Note: the PDK is modified. The flow below ran on IHP SG13G2 with a modified .lib file, in which the cells' delays, pin capacitances and power were randomly rescaled. The results are therefore not those of the original IHP SG13G2. The other PDK files (.lef, .gds, wire RC) are unchanged.

--- src/rtl/tail_light_pkg.sv ---
// Shared mode encodings and the chase-mask helper for the tail-light sequencer.
package tail_light_pkg;

    typedef logic [2:0] modeT;

    localparam modeT IDLE       = 3'b000;
    localparam modeT HAZARDS    = 3'b001;
    localparam modeT TURN_LEFT  = 3'b010;
    localparam modeT TURN_RIGHT = 3'b011;

    localparam int MAX_LAMPS = 32;

    // Lamps 0..step lit while step < n; step == n is the blank frame.
    function automatic logic [MAX_LAMPS-1:0] thermo(input int step, input int n);
        logic [MAX_LAMPS-1:0] mask;
        mask = '0;
        for (int i = 0; i < MAX_LAMPS; i++) begin
            if (i < n && i <= step && step < n) begin
                mask[i] = 1'b1;
            end
        end
        return mask;
    endfunction

endpackage

--- src/rtl/tail_light_tick_gen.sv ---
// Animation prescaler: one-cycle tick every TICK_DIV clocks while enabled.
module tail_light_tick_gen #(
    parameter int TICK_DIV = 12500000
) (
    input  logic clk,
    input  logic rst_n,
    input  logic clr,
    input  logic en,
    output logic tick
);

    localparam int CNT_W = (TICK_DIV > 1) ? $clog2(TICK_DIV) : 1;
    localparam logic [CNT_W-1:0] LAST_COUNT = CNT_W'(TICK_DIV - 1);

    logic [CNT_W-1:0] count;

    always_ff @(posedge clk or negedge rst_n) begin
        if (!rst_n) begin
            count <= '0;
        end else if (clr || !en) begin
            count <= '0;
        end else if (count == LAST_COUNT) begin
            count <= '0;
        end else begin
            count <= count + CNT_W'(1);
        end
    end

    assign tick = en && (count == LAST_COUNT);

endmodule

--- src/rtl/tail_light_sequencer.sv ---
// Tail-light controller: synchronised inputs, registered mode FSM, chase/blink
// step counter and registered lamp drive with brake overlay.
module tail_light_sequencer
    import tail_light_pkg::*;
#(
    parameter int LAMPS_PER_SIDE = 3,
    parameter int TICK_DIV       = 12500000
) (
    input  logic                      clk,
    input  logic                      rst_n,
    input  logic [1:0]                SW,
    input  logic                      turn_side_r,
    input  logic                      brake,
    output logic [LAMPS_PER_SIDE-1:0] left_lamps,
    output logic [LAMPS_PER_SIDE-1:0] right_lamps,
    output logic [2:0]                state
);

    localparam int STEP_W = $clog2(LAMPS_PER_SIDE + 1);
    localparam logic [STEP_W-1:0] LAST_TURN_STEP = STEP_W'(LAMPS_PER_SIDE);
    localparam logic [LAMPS_PER_SIDE-1:0] ALL_ON = {LAMPS_PER_SIDE{1'b1}};

    logic [1:0]                swMeta, swSync;
    logic                      turnSideMeta, turnSideSync;
    logic                      brakeMeta, brakeSync;
    modeT                      request;
    logic                      modeChange;
    logic                      tick;
    logic [STEP_W-1:0]         step;
    logic [LAMPS_PER_SIDE-1:0] chase;
    logic [LAMPS_PER_SIDE-1:0] leftNext, rightNext;

    always_ff @(posedge clk or negedge rst_n) begin
        if (!rst_n) begin
            swMeta       <= '0;
            swSync       <= '0;
            turnSideMeta <= 1'b0;
            turnSideSync <= 1'b0;
            brakeMeta    <= 1'b0;
            brakeSync    <= 1'b0;
        end else begin
            swMeta       <= SW;
            swSync       <= swMeta;
            turnSideMeta <= turn_side_r;
            turnSideSync <= turnSideMeta;
            brakeMeta    <= brake;
            brakeSync    <= brakeMeta;
        end
    end

    // Hazards outrank a turn request; a side flip is just a different request.
    always_comb begin
        request = IDLE;
        if (swSync[0]) begin
            request = HAZARDS;
        end else if (swSync[1]) begin
            request = turnSideSync ? TURN_RIGHT : TURN_LEFT;
        end
    end

    assign modeChange = (request != state);

    always_ff @(posedge clk or negedge rst_n) begin
        if (!rst_n) begin
            state <= IDLE;
        end else begin
            state <= request;
        end
    end

    tail_light_tick_gen #(
        .TICK_DIV(TICK_DIV)
    ) tickGen (
        .clk  (clk),
        .rst_n(rst_n),
        .clr  (modeChange),
        .en   (state != IDLE),
        .tick (tick)
    );

    // A mode change takes precedence over a coincident tick so the new pattern starts clean.
    always_ff @(posedge clk or negedge rst_n) begin
        if (!rst_n) begin
            step <= '0;
        end else if (modeChange) begin
            step <= '0;
        end else if (tick) begin
            case (state)
                HAZARDS:               step <= (step == '0) ? STEP_W'(1) : '0;
                TURN_LEFT, TURN_RIGHT: step <= (step == LAST_TURN_STEP) ? '0 : step + STEP_W'(1);
                default:               step <= '0;
            endcase
        end else if (state == IDLE) begin
            step <= '0;
        end
    end

    assign chase = LAMPS_PER_SIDE'(thermo(int'(step), LAMPS_PER_SIDE));

    always_comb begin
        leftNext  = '0;
        rightNext = '0;
        case (state)
            HAZARDS: begin
                if (step == '0) begin
                    leftNext  = ALL_ON;
                    rightNext = ALL_ON;
                end
            end
            TURN_LEFT: begin
                leftNext  = chase;
                rightNext = brakeSync ? ALL_ON : '0;
            end
            TURN_RIGHT: begin
                rightNext = chase;
                leftNext  = brakeSync ? ALL_ON : '0;
            end
            default: begin
                leftNext  = brakeSync ? ALL_ON : '0;
                rightNext = brakeSync ? ALL_ON : '0;
            end
        endcase
    end

    always_ff @(posedge clk or negedge rst_n) begin
        if (!rst_n) begin
            left_lamps  <= '0;
            right_lamps <= '0;
        end else begin
            left_lamps  <= leftNext;
            right_lamps <= rightNext;
        end
    end

endmodule

--- config.mk ---
export PLATFORM = ihp-sg13g2
export DESIGN_NAME = tail_light_sequencer
export DESIGN_NICKNAME = d
export VERILOG_FILES = /design/src/rtl/tail_light_pkg.sv /design/src/rtl/tail_light_tick_gen.sv /design/src/rtl/tail_light_sequencer.sv
export SDC_FILE = /design/constraint.sdc
export NUM_CORES = 1
export LEC_CHECK = 0
export BUFFER_PORTS_ARGS = -buffer_cell sg13g2_buf_2
export CORE_ASPECT_RATIO = 0.8
export CORE_MARGIN = 20
export CORE_UTILIZATION = 50
export DETAILED_ROUTE_END_ITERATION = 12
export LIB_FILES = /design/modified/sg13g2_stdcell_typ_1p20V_25C.lib
export PLACE_DENSITY = 0.76
export SYNTH_ARGS = -nofsm -noshare
export SYNTH_HDL_FRONTEND = slang
export SYNTH_SLANG_ARGS = --single-unit
--- constraint.sdc ---
create_clock -name clk -period 2.86 [get_ports clk]
set_input_delay 0.429 -clock clk [delete_from_list [all_inputs] [get_ports clk]]
set_output_delay 0.429 -clock clk [all_outputs]
set_load 0.1 [all_outputs]
--- ihp-sg13g2_excerpts/config.mk ---
# Excerpt of ihp-sg13g2/config.mk
# The design's config.mk overrides what is set with ?=.
export DONT_USE_CELLS += \
sg13g2_lgcp_1 \
sg13g2_sighold \
sg13g2_slgcp_1 \
sg13g2_dfrbp_2
export IO_PLACER_V ?= Metal2
export IO_PLACER_H ?= Metal3
export MIN_ROUTING_LAYER    ?= Metal2
export MAX_ROUTING_LAYER    ?= Metal5
--- ihp-sg13g2_excerpts/tech.lef ---
# Excerpt of ihp-sg13g2/lef/sg13g2_tech.lef
LAYER Metal2
  TYPE ROUTING ;
  DIRECTION VERTICAL ;
  PITCH 0.48 ;
  WIDTH 0.20 ;
END Metal2
LAYER Metal3
  TYPE ROUTING ;
  DIRECTION HORIZONTAL ;
  PITCH 0.42 ;
  WIDTH 0.20 ;
END Metal3
LAYER Metal4
  TYPE ROUTING ;
  DIRECTION VERTICAL ;
  PITCH 0.48 ;
  WIDTH 0.20 ;
END Metal4
LAYER Metal5
  TYPE ROUTING ;
  DIRECTION HORIZONTAL ;
  PITCH 0.42 ;
  WIDTH 0.20 ;
END Metal5
# Excerpt of ihp-sg13g2/lef/sg13g2_stdcell.lef
SITE CoreSite
  CLASS CORE ;
  SIZE 0.48 BY 3.78 ;
END CoreSite
--- ihp-sg13g2_excerpts/setRC.tcl ---
# Excerpt of ihp-sg13g2/setRC.tcl
# Resistance in kohm and capacitance in pF, per um of wire. Final timing uses extracted values instead.
set_layer_rc -layer Metal2 -resistance 2.53519E-03 -capacitance 1.69121E-04
set_layer_rc -layer Metal3 -resistance 1.54329E-03 -capacitance 1.82832E-04
set_layer_rc -layer Metal4 -resistance 6.31424E-04 -capacitance 1.66454E-04
set_layer_rc -layer Metal5 -resistance 6.84051E-04 -capacitance 8.57431E-05
set_wire_rc -signal -resistance 2.07259E-03 -capacitance 1.73072E-04
set_wire_rc -clock -resistance 2.48603E-03 -capacitance 1.44812E-04
--- ihp-sg13g2_excerpts/modified/cells.lib ---
/* modified .lib (not the original values) */
/* Excerpt of the modified library that the flow read. Cells: for some kinds of gate, the type with
   the most total area after synthesis of the first run. It also covers part of the worst setup path
   after synthesis of the first run. Delay tables are given for some arcs of that path, cut to the
   rows and columns near its slews and loads. Of an arc's conditions, only those that set its delay
   on the path are kept. The other tables are samples, cut to their first index points. Everything
   else is left out. */
/* /design/modified/sg13g2_stdcell_typ_1p20V_25C.lib (modified) */
library (sg13g2_stdcell_typ_1p20V_25C) {
  delay_model : table_lookup;
  capacitive_load_unit (1,pf);
  leakage_power_unit : "1pW";
  time_unit : "1ns";
  voltage_unit : "1V";
  nom_voltage : 1.2;
  power_lut_template (POWER_7x7ds1) {
    variable_1 : input_transition_time;
    variable_2 : total_output_net_capacitance;
  }
  lu_table_template (TIMING_DELAY_7x7ds1) {
    variable_1 : input_net_transition;
    variable_2 : total_output_net_capacitance;
  }
  power_lut_template (passive_POWER_7x1ds1) {
    variable_1 : input_transition_time;
  }
  cell (sg13g2_a21o_1) {
    area : 12.7008;
    cell_leakage_power : 164.628;
    pin (X) {
      direction : "output";
      function : "((A1*A2)+B1)";
      timing () {
        related_pin : "A1";
        timing_sense : positive_unate;
        timing_type : combinational;
        cell_rise (TIMING_DELAY_7x7ds1) {
          index_1 ("0.0186, 0.0966, 0.174");
          index_2 ("0.001, 0.0234");
          values ( \
            "0.0977301, 0.183267", \
            "0.141138, 0.226825", \
            "0.171901, 0.258947" \
          );
        }
      }
    }
    pin (A1) {
      direction : "input";
      capacitance : 0.00288063;
    }
    pin (A2) {
      direction : "input";
      capacitance : 0.00297578;
    }
    pin (B1) {
      direction : "input";
      capacitance : 0.00278953;
    }
  }
  cell (sg13g2_and2_1) {
    area : 9.072;
    cell_leakage_power : 176.141;
    pin (X) {
      direction : "output";
      function : "(A*B)";
      timing () {
        related_pin : "A";
        timing_sense : positive_unate;
        timing_type : combinational;
        cell_fall (TIMING_DELAY_7x7ds1) {
          index_1 ("0.0966, 0.174");
          index_2 ("0.001, 0.0234");
          values ( \
            "0.0845412, 0.138414", \
            "0.104202, 0.159581" \
          );
        }
      }
    }
    pin (A) {
      direction : "input";
      capacitance : 0.00195777;
    }
    pin (B) {
      direction : "input";
      capacitance : 0.00195281;
    }
  }
  cell (sg13g2_buf_8) {
    area : 23.5872;
    cell_leakage_power : 942.058;
    pin (X) {
      direction : "output";
      function : "A";
      timing () {
        related_pin : "A";
        timing_sense : positive_unate;
        timing_type : combinational;
        cell_fall (TIMING_DELAY_7x7ds1) {
          index_1 ("0.0186, 0.0966");
          index_2 ("0.001, 0.1872, 0.312");
          values ( \
            "0.0706057, 0.144014, 0.184018", \
            "0.112222, 0.186985, 0.227056" \
          );
        }
      }
    }
    pin (A) {
      direction : "input";
      capacitance : 0.00890841;
    }
  }
  cell (sg13g2_dfrbpq_1) {
    area : 48.9888;
    cell_leakage_power : 633.04;
    pin (Q) {
      direction : "output";
      function : "IQ";
      timing () {
        related_pin : "CLK";
        timing_sense : non_unate;
        timing_type : rising_edge;
        cell_rise (TIMING_DELAY_7x7ds1) {
          index_1 ("0.0186, 0.0966");
          index_2 ("0.0648, 0.108, 0.18");
          values ( \
            "0.377151, 0.511038, 0.734116", \
            "0.419604, 0.553579, 0.7768" \
          );
        }
      }
    }
    pin (CLK) {
      direction : "input";
      capacitance : 0.00296356;
      internal_power () {
        rise_power (passive_POWER_7x1ds1) {
          index_1 ("0.0186, 0.0966, 0.174");
          values ( \
            "0.00950025, 0.00916803, 0.00919073" \
          );
        }
      }
    }
    pin (D) {
      direction : "input";
      capacitance : 0.00151899;
    }
    pin (RESET_B) {
      direction : "input";
      capacitance : 0.00544273;
    }
    ff (IQ,IQN) {
      clear : "RESET_B'";
      clocked_on : "CLK";
      next_state : "D";
    }
  }
  cell (sg13g2_inv_1) {
    area : 5.4432;
    cell_leakage_power : 72.4537;
    pin (Y) {
      direction : "output";
      function : "!(A)";
      timing () {
        related_pin : "A";
        timing_sense : negative_unate;
        timing_type : combinational;
        cell_rise (TIMING_DELAY_7x7ds1) {
          index_1 ("0.0186, 0.0966, 0.174");
          index_2 ("0.001, 0.0234, 0.039");
          values ( \
            "0.0148066, 0.0611258, 0.0922586", \
            "0.02868, 0.0917129, 0.124086", \
            "0.0356107, 0.115942, 0.152091" \
          );
        }
      }
    }
    pin (A) {
      direction : "input";
      capacitance : 0.00309685;
    }
  }
  cell (sg13g2_mux2_1) {
    area : 18.144;
    cell_leakage_power : 379.362;
    pin (X) {
      direction : "output";
      function : "(!S*A0)+(S*A1)";
      timing () {
        related_pin : "A0";
        timing_sense : positive_unate;
        timing_type : combinational;
        cell_rise (TIMING_DELAY_7x7ds1) {
          index_1 ("0.0186, 0.0966, 0.174");
          index_2 ("0.001, 0.0234");
          values ( \
            "0.0707639, 0.134018", \
            "0.102573, 0.166126", \
            "0.12422, 0.188572" \
          );
        }
      }
    }
    pin (A0) {
      direction : "input";
      capacitance : 0.00230786;
    }
    pin (A1) {
      direction : "input";
      capacitance : 0.00239423;
    }
    pin (S) {
      direction : "input";
      capacitance : 0.00419176;
    }
  }
  cell (sg13g2_nand2_1) {
    area : 7.2576;
    cell_leakage_power : 158.429;
    pin (Y) {
      direction : "output";
      function : "!(A*B)";
    }
    pin (A) {
      direction : "input";
      capacitance : 0.00251076;
    }
    pin (B) {
      direction : "input";
      capacitance : 0.00259096;
    }
  }
  cell (sg13g2_nand3_1) {
    area : 9.072;
    pin (Y) {
      direction : "output";
      function : "!(A*B*C)";
      timing () {
        related_pin : "C";
        timing_sense : negative_unate;
        timing_type : combinational;
        cell_fall (TIMING_DELAY_7x7ds1) {
          index_1 ("0.0186, 0.0966, 0.174, 0.3294");
          index_2 ("0.001, 0.0234");
          values ( \
            "0.0748679, 0.252192", \
            "0.10859, 0.29313", \
            "0.130855, 0.32774", \
            "0.161456, 0.387012" \
          );
        }
      }
    }
    pin (A) {
      direction : "input";
      capacitance : 0.0025054;
    }
    pin (B) {
      direction : "input";
      capacitance : 0.00261826;
    }
    pin (C) {
      direction : "input";
      capacitance : 0.00259188;
    }
  }
  cell (sg13g2_nor2_1) {
    area : 7.2576;
    cell_leakage_power : 92.0451;
    pin (Y) {
      direction : "output";
      function : "!(A+B)";
      timing () {
        related_pin : "A";
        timing_sense : negative_unate;
        timing_type : combinational;
        cell_rise (TIMING_DELAY_7x7ds1) {
          index_1 ("0.0186, 0.0966");
          index_2 ("0.001, 0.0234");
          values ( \
            "0.0482401, 0.198855", \
            "0.0754522, 0.234646" \
          );
        }
      }
      internal_power () {
        related_pin : "B";
        rise_power (POWER_7x7ds1) {
          index_1 ("0.0186, 0.0966, 0.174");
          index_2 ("0.001, 0.0234, 0.039");
          values ( \
            "0.00244761, 0.00290542, 0.00290816", \
            "0.00235621, 0.00262787, 0.00266679", \
            "0.00252505, 0.00260363, 0.0026245" \
          );
        }
      }
    }
    pin (A) {
      direction : "input";
      capacitance : 0.00319271;
    }
    pin (B) {
      direction : "input";
      capacitance : 0.00306501;
    }
  }
  cell (sg13g2_o21ai_1) {
    area : 9.072;
    cell_leakage_power : 207.69;
    pin (Y) {
      direction : "output";
      function : "!((A1+A2)*B1)";
      timing () {
        related_pin : "A1";
        timing_sense : negative_unate;
        timing_type : combinational;
        cell_rise (TIMING_DELAY_7x7ds1) {
          index_1 ("0.0186, 0.0966, 0.174");
          index_2 ("0.001, 0.0234");
          values ( \
            "0.0621626, 0.207973", \
            "0.0886739, 0.23811", \
            "0.105912, 0.263901" \
          );
        }
      }
    }
    pin (A1) {
      direction : "input";
      capacitance : 0.00289953;
    }
    pin (A2) {
      direction : "input";
      capacitance : 0.00287292;
    }
    pin (B1) {
      direction : "input";
      capacitance : 0.00276028;
    }
  }
  cell (sg13g2_or2_2) {
    area : 10.8864;
    cell_leakage_power : 206.786;
    pin (X) {
      direction : "output";
      function : "(A+B)";
      timing () {
        related_pin : "A";
        timing_sense : positive_unate;
        timing_type : combinational;
        cell_fall (TIMING_DELAY_7x7ds1) {
          index_1 ("0.0186, 0.0966");
          index_2 ("0.001, 0.0468");
          values ( \
            "0.157945, 0.260714", \
            "0.198105, 0.301557" \
          );
        }
      }
    }
    pin (A) {
      direction : "input";
      capacitance : 0.00216136;
    }
    pin (B) {
      direction : "input";
      capacitance : 0.00200959;
    }
  }
  cell (sg13g2_tielo) {
    area : 7.2576;
    cell_leakage_power : 58.4265;
    pin (L_LO) {
      direction : "output";
      function : "0";
    }
  }
  cell (sg13g2_xnor2_1) {
    area : 14.5152;
    pin (Y) {
      direction : "output";
      function : "!(A^B)";
      timing () {
        related_pin : "A";
        timing_sense : positive_unate;
        timing_type : combinational;
        when : "B";
        cell_rise (TIMING_DELAY_7x7ds1) {
          index_1 ("0.3294, 0.6408");
          index_2 ("0.001, 0.0234, 0.039");
          values ( \
            "0.188444, 0.275913, 0.328744", \
            "0.239662, 0.335677, 0.388267" \
          );
        }
      }
    }
    pin (A) {
      direction : "input";
      capacitance : 0.00640884;
    }
    pin (B) {
      direction : "input";
      capacitance : 0.00580067;
    }
  }
  cell (sg13g2_xor2_1) {
    area : 14.5152;
    cell_leakage_power : 397.357;
    pin (X) {
      direction : "output";
      function : "(A^B)";
      internal_power () {
        related_pin : "B";
        rise_power (POWER_7x7ds1) {
          index_1 ("0.0186, 0.0966");
          index_2 ("0.001, 0.0234");
          values ( \
            "0.00994488, 0.0093589", \
            "0.0089696, 0.00889191" \
          );
        }
      }
    }
    pin (A) {
      direction : "input";
      capacitance : 0.00654961;
    }
    pin (B) {
      direction : "input";
      capacitance : 0.0058546;
    }
  }
}
# results with the modified .lib
Use of the excerpt's cells after synthesis of the first run
- instances and area (cell type ; count ; area of all instances (sq um)):
    dfrbpq_1 ; 42 ; 2057.5
    nor2_1 ; 27 ; 196.0
    xor2_1 ; 13 ; 188.7
    xnor2_1 ; 12 ; 174.2
    nand2_1 ; 15 ; 108.9
    nand3_1 ; 9 ; 81.6
    o21ai_1 ; 7 ; 63.5
    mux2_1 ; 3 ; 54.4
    a21o_1 ; 4 ; 50.8
    buf_8 ; 2 ; 47.2
    and2_1 ; 3 ; 27.2
    inv_1 ; 5 ; 27.2
    or2_2 ; 1 ; 10.9
    tielo ; 1 ; 7.3
    other types (16) ; 35 ; 386.5
    all cells ; 179 ; 3481.8

Slew, load and delay along the worst setup path after synthesis of the first run
No wires, ideal clock.
- kind: flip-flop to flip-flop
- clock arrival at the launching flip-flop: 0.0000 ns
- arcs (cell type ; pins ; edge in and out ; input slew (ns) ; fanout ; output load (pF) ; arc delay (ns)):
    dfrbpq_1 ; CLK->Q ; rise->rise ; 0.0000 ; 4 ; 0.1115 ; 0.5118
    xnor2_1 ; A->Y ; rise->rise ; 0.5111 ; 1 ; 0.0027 ; 0.2253
    nand3_1 ; C->Y ; rise->fall ; 0.1322 ; 3 ; 0.0081 ; 0.1795
    and2_1 ; A->X ; fall->fall ; 0.1325 ; 1 ; 0.0027 ; 0.0977
    buf_2 ; A->X ; fall->fall ; 0.0223 ; 5 ; 0.0142 ; 0.0901
    or2_2 ; A->X ; fall->fall ; 0.0391 ; 1 ; 0.0088 ; 0.1859
    buf_8 ; A->X ; fall->fall ; 0.0548 ; 4 ; 0.0206 ; 0.0977
    buf_8 ; A->X ; fall->fall ; 0.0275 ; 10 ; 0.0352 ; 0.0888
    nor2_1 ; A->Y ; fall->rise ; 0.0324 ; 1 ; 0.0015 ; 0.0565
- data arrival time: 1.5334 ns
- required time: 2.7199 ns
- path slack: 1.1865 ns

# results with the modified .lib
==> results of run 1 <==
## stage by stage
step | power (W) | hold slack, ps | worst slack [ps] | util
5_1_grt | 0.00106 | 228 | 640 | 0.558
3_5_place_dp | 0.000778 | 212 | 838 | 0.534
4_1_cts | 0.00103 | 224 | 830 | 0.558
6_report | 0.00103 | 221 | 794 | 0.558
2_1_floorplan | 0.000759 | 207 | 1190 | -
3_3_place_gp | 0.000776 | 207 | 1030 | 0.534
## cell usage in the layout (no fill, tap or decap), drive strengths merged
cell / instances
dfrbpq: 42
buf: 33
nor2: 29
nand2: 15
xor2: 13
xnor2: 12
inv: 11
nand3: 9
o21ai: 7
nand4: 5
nor4: 5
a21o: 4
nor3: 4
nor2b: 3
and2: 3
a21oi: 3
mux2: 3
nand2b: 2
or2: 2
nand3b: 1
and3: 1
and4: 1
tielo: 1
## per-layer routing
metal   track usage  vias up  wire [µm]
Metal2        0.126      595       2710
Metal3       0.0750       13       2030
Metal5            0        -          0
Metal4            0        0         70
Metal1            -      679          -
## state kept, by name, summed over array words and instances, names as in the netlist
name and count:
brakeMeta 1, brakeSync 1, left_lamps 3, right_lamps 3
state 2, step 2, swMeta 2, swSync 2
tickGen.count 24, turnSideMeta 1, turnSideSync 1
## cell families (layout without fill, tap and decap cells)
kind of cell | after synthesis | after routing | share of synthesized area
other cells | 1 | 1 | 0.00208
flops | 42 | 42 | 0.591
xor+xnor | 25 | 25 | 0.104
compound gates | 14 | 14 | 0.0406
simple gates | 80 | 80 | 0.207
buf+inv | 14 | 44 | 0.0391
mux | 3 | 3 | 0.0156
## worst min-delay path by stage
stage	startpoint	to	slack [ps]	cells past startpoint
after global routing	SW[1]	swMeta[1]$_DFF_PN0_	230	1
after CTS	brakeMeta$_DFF_PN0_	brakeSync$_DFF_PN0_	220	0
final	brakeMeta$_DFF_PN0_	brakeSync$_DFF_PN0_	220	0
after global placement	swMeta[1]$_DFF_PN0_	swSync[1]$_DFF_PN0_	210	0
after detailed placement	swMeta[1]$_DFF_PN0_	swSync[1]$_DFF_PN0_	210	0
after floorplan	brakeMeta$_DFF_PN0_	brakeSync$_DFF_PN0_	210	0
## where the power goes
part           switching (W)  internal, W
Clock               0.000136     0.000123
Sequential        0.00000491     0.000688
Combinational      0.0000569    0.0000187
## area by class of cell
cell class / instances / area share
Multi-Input combinational cell: 122 / 0.343
Clock buffer: 9 / 0.0350
Timing Repair Buffer: 24 / 0.0530
Inverter: 5 / 0.00729
Sequential cell: 42 / 0.551
Clock inverter: 6 / 0.00875
Tie cell: 1 / 0.00194
## worst max-delay path, delay by kind of cell (launching register included)
kind                   cells  cell delay (ps)
AND/OR/NAND/NOR            5             1460
buffers and inverters      1              210
flip-flops                 1              260
==> impl_metrics.env, run 1 <==
export IMPL_worstSetupEndpoint="tickGen.count[19]$_DFF_PN0_"
export IMPL_root_buffer="buf_4"
export IMPL_dieHeight_um=115
export IMPL_fillers=353
export IMPL_fp_dieArea_um2=15300
export IMPL_dp_hpwl_um=3630
export IMPL_drive_gt1_frac=0.139
export IMPL_clock_skew_ps=8.03
export IMPL_ys_types=30
export IMPL_cts_sinks=42
export IMPL_tns_ps=0
export IMPL_hold_path_class="flop to flop"
export IMPL_detail_route_wl_per_cell_um=23.0
export IMPL_clk_pin_slew_ps=50
export IMPL_taps=0
export IMPL_drt_initial_drc_count=80
export IMPL_path_cells="nand4_1 > nor4_1 > and4_1 > or2_2 > buf_1 > nor2_1"
export IMPL_grt_setup_unrepaired="no"
export IMPL_yosysSeqAreaShare=0.591
export IMPL_yosys_warnings=1
export IMPL_synth_common_cells="dfrbpq_1 (42), nor2_1 (27), nand2_1 (15)"
export IMPL_grt_pass1_wl_um=8030
export IMPL_clk_latency_ps=260
export IMPL_hold_violations=0
export IMPL_ys_seq_elements=42
export IMPL_post_dp_cell_area_um2=3570
export IMPL_max_slew_worst_pin_slew_ps=736
export IMPL_rows=19
export IMPL_initial_core_util=0.521
export IMPL_firstDrtPassIters=4
export IMPL_r2r_start="tickGen.count[0]$_DFF_PN0_"
export IMPL_syn_cell_area_um2=3480
export IMPL_critPathLaunchType="flop"
export IMPL_crit_start="tickGen.count[0]$_DFF_PN0_"
export IMPL_instances_no_fill=209
export IMPL_n_antenna_cell=0
export IMPL_endpoint_kind="flop"
export IMPL_synth_area_top_cells="dfrbpq_1 (59%), nor2_1 (5.6%), xor2_1 (5.4%)"
export IMPL_core_area_um2=6690
export IMPL_cts_repair_resized=0
export IMPL_cpMaxStageDelayCell="nand4_1"
export IMPL_slew_viol_final=0
export IMPL_syn_inst=179
export IMPL_drt_wl_total_um=4810
export IMPL_grt_start_max_net_pins=9
export IMPL_drv_fanout=0
export IMPL_grt_antenna_before_repair=0
export IMPL_syn_to_final_growth_pct=7.24
export IMPL_setup_violations=0
export IMPL_final_area_um2=3730
export IMPL_synth_largest_area_cell="dfrbpq_1"
export IMPL_ctsHtreeMaxLevel=3
export IMPL_cp_max_fo=8
export IMPL_irDropWorstVdd_mv=2.05
export IMPL_gp_congestion=0.473
export IMPL_reg2reg_setup_slack_ps=790
export IMPL_grt_usage=0.0483
export IMPL_io_pins=15
export IMPL_max_slew_margin=0.707
export IMPL_seq_area_um2=2060
export IMPL_p_leak_nw=220
export IMPL_multi_input_area_um2=1280
export IMPL_cts_tree="done"
export IMPL_hold_buffers=0
export IMPL_critPathMaxStageDelay_ps=640
export IMPL_status="complete, no violations"
export IMPL_port_buffers=13
export IMPL_cts_inserted_buffers=9
export IMPL_crit_reg2reg_capture="tickGen.count[19]$_DFF_PN0_"
export IMPL_grt_overflow_total=0
export IMPL_dp_cells=194
export IMPL_syn_nets=185
export IMPL_syn_area_per_cell_um2=19.5
export IMPL_period_minus_slack_ps=2070
export IMPL_synthFlopType="dfrbpq_1"
export IMPL_timing_fmax_mhz=484
export IMPL_crit_type="flop to flop"
export IMPL_grt_pass1_vias=1344
export IMPL_cts_path_max_buffers=2
export IMPL_drc=0
export IMPL_yosysMostFrequentCell="dfrbpq_1"
export IMPL_synth_top_area_share=0.591
export IMPL_viasPerCell=6.16
export IMPL_cp_required_ps=2980
export IMPL_ant_nets=0
export IMPL_postCtsSetupBuffers=0
export IMPL_num_vias=1287
export IMPL_maxCapViolations=0
export IMPL_worst_r2r_cell_count=6
export IMPL_die_w_um=133
export IMPL_crit_arrival_ps=2190
export IMPL_powerDensity_nw_per_um2=275
export IMPL_layout_nets=211
export IMPL_finalCritPeriodShare=0.722
Note: power is estimated with default switching activity, not from simulation.
==> inputs of run 2 (changes only) <==
clock period = 2 ns   (was 2.86 ns; I/O delays follow)
# results with the modified .lib
==> impl_metrics.env, run 2 (same netlist as run 1, synthesis figures left out) <==
export IMPL_endpoint_kind="flop"
export IMPL_final_common_cell="dfrbpq_1"
export IMPL_power_total_w=0.00147
export IMPL_core_area_um2=6690
export IMPL_reg2reg_setup_slack_ps=330
export IMPL_wl_metal2_um=2920
export IMPL_viasPerCell=6.09
export IMPL_hold_path_class="primary input to flop"
export IMPL_p_comb_frac=0.074
export IMPL_n_antenna_cell=0
export IMPL_tns_ps=0
export IMPL_clk_latency_ps=260
export IMPL_cts_path_max_buffers=2
export IMPL_cts_repair_resized=0
export IMPL_layout_nets=212
export IMPL_min_from="brake"
export IMPL_status="complete, no violations"
export IMPL_p_sw_frac=0.194
export IMPL_die_w_um=133
export IMPL_drc=0
export IMPL_post_dp_cell_area_um2=3580
export IMPL_p_leak_nw=219
export IMPL_cts_tree="done"
export IMPL_hold_violations=0
export IMPL_clock_skew_ps=8.36
export IMPL_crit_reg2reg_capture="tickGen.count[13]$_DFF_PN0_"
export IMPL_cts_sinks=42
export IMPL_cp_required_ps=2120
export IMPL_syn_to_final_growth_pct=7.50
export IMPL_max_slew_worst_pin_slew_ps=351
export IMPL_crit_top_cell="buf_1"
export IMPL_max_slew_margin=0.860
export IMPL_detail_route_wl_per_cell_um=24.3
export IMPL_crit_arrival_ps=1790
export IMPL_crit_type="flop to flop"
export IMPL_hold_slack_ps=134
export IMPL_gp_congestion=0.472
export IMPL_grt_setup_unrepaired="no"
export IMPL_cts_inserted_buffers=9
export IMPL_worst_r2r_cell_count=7
export IMPL_hold_buffers=0
export IMPL_port_buffers=13
export IMPL_p_sw_w=0.000286
export IMPL_cp_max_fo=8
export IMPL_setup_violations=0
export IMPL_drive_gt1_frac=0.143
export IMPL_rows=19
export IMPL_grt_usage=0.0509
export IMPL_cpMaxStageDelayCell="dfrbpq_1"
export IMPL_largest_register="tickGen.count"
export IMPL_ctsHtreeMaxLevel=3
export IMPL_powerDensity_nw_per_um2=393
export IMPL_clk_pin_slew_ps=50
export IMPL_firstDrtPassIters=4
export IMPL_reg_largest_list="tickGen.count (24), left_lamps (3), right_lamps (3)"
export IMPL_dp_hpwl_um=3840
export IMPL_p_clk_frac=0.253
export IMPL_whs_endpoint="brakeMeta$_DFF_PN0_"
export IMPL_maxCapViolations=0
export IMPL_fp_dieArea_um2=15300
export IMPL_largest_reg_flops=24
export IMPL_final_area_um2=3740
export IMPL_root_buffer="buf_4"
export IMPL_internal_power_w=0.00119
export IMPL_taps=0
export IMPL_drv_fanout=0
export IMPL_route_metal3_wl_um=2060
export IMPL_wl_metal4_um=117
export IMPL_grt_pass1_wl_um=8310
export IMPL_slew_viol_final=0
export IMPL_finalCritPeriodShare=0.834
export IMPL_critPathMaxStageDelay_ps=250
export IMPL_grt_overflow_total=0
export IMPL_irDropWorstVdd_mv=2.32
export IMPL_ant_nets=0
export IMPL_seqPwrFrac=0.673
export IMPL_grt_antenna_before_repair=0
export IMPL_initial_core_util=0.521
export IMPL_drt_wl_total_um=5100
export IMPL_critPathLaunchType="flop"
export IMPL_period_minus_slack_ps=1670
export IMPL_hold_depth=1
export IMPL_postCtsSetupBuffers=0
export IMPL_path_cells="nand4_1 > buf_1 > nor4_1 > and4_1 > or2_2 > buf_1 > nor2_1"
export IMPL_io_pins=15
export IMPL_grt_start_max_net_pins=9
export IMPL_layout_common_cells="dfrbpq_1 (42), nor2_1 (27), nand2_1 (15), buf_2 (14), xor2_1 (13)"
export IMPL_timing_fmax_mhz=600
export IMPL_dieHeight_um=115
export IMPL_num_vias=1278
export IMPL_r2r_start="tickGen.count[1]$_DFF_PN0_"
export IMPL_drt_initial_drc_count=56
export IMPL_grt_pass1_vias=1357
run 2: changes by cell type in the layout (fill, tap and decap cells not counted):
cell / delta
buf_2: +1
run 2: worst max-delay path, delay by kind of cell, from the launching register on:
kind / cells / cell delay [ps]
AND/OR/NAND/NOR: 5 / 830
buffers and inverters: 2 / 440
flip-flops: 1 / 250
run 2: worst max path at each step:
stage                               startpoint                     endpoint  cells after the start
floorplan                   state[0]$_DFF_PN0_  tickGen.count[20]$_DFF_PN0_                      8
global placement    tickGen.count[0]$_DFF_PN0_  tickGen.count[13]$_DFF_PN0_                      7
detailed placement  tickGen.count[0]$_DFF_PN0_  tickGen.count[13]$_DFF_PN0_                      7
CTS                 tickGen.count[0]$_DFF_PN0_  tickGen.count[13]$_DFF_PN0_                      7
global route        tickGen.count[0]$_DFF_PN0_  tickGen.count[13]$_DFF_PN0_                      7
finish              tickGen.count[1]$_DFF_PN0_  tickGen.count[13]$_DFF_PN0_                      7
run 2: routing by layer:
| metal | part of all wire | vias to the layer above | GRT usage |
|---|---|---|---|
| Metal5 | 0 | - | 0 |
| Metal4 | 0.023 | 0 | 0 |
| Metal2 | 0.57 | 576 | 0.138 |
| Metal1 | - | 679 | - |
| Metal3 | 0.40 | 23 | 0.0753 |
run 2: layout make-up:
cell class / instances / area (µm²)
multi-input combinational: 122 / 1280
sequential: 42 / 2060
fill: 348 / 2940
tie: 1 / 7.26
clock buffer: 9 / 131
inverter: 5 / 27.2
timing repair buffer: 25 / 207
clock inverter: 6 / 32.7
run 2: power groups by stage:
stage | Sequential [W] | Combinational, W | Clock, W
after detailed placement | 0.00100 | 0.000109 | 0
final | 0.000991 | 0.000108 | 0.000373
after floorplan | 0.00105 | 0.0000384 | 0
after global placement | 0.00100 | 0.000107 | 0
after CTS | 0.000991 | 0.000110 | 0.000380
after global routing | 0.000991 | 0.000115 | 0.000410
run 2: metrics by stage:
| step | util | setup slack [ps] | std cells |
|---|---|---|---|
| 6_report | 0.560 | 333 | 210 |
| 5_1_grt | 0.560 | 187 | 210 |
| 4_1_cts | 0.560 | 309 | 210 |
| 3_5_place_dp | 0.535 | 338 | 195 |
| 3_3_place_gp | 0.535 | 448 | 195 |
| 2_1_floorplan | - | 327 | 179 |
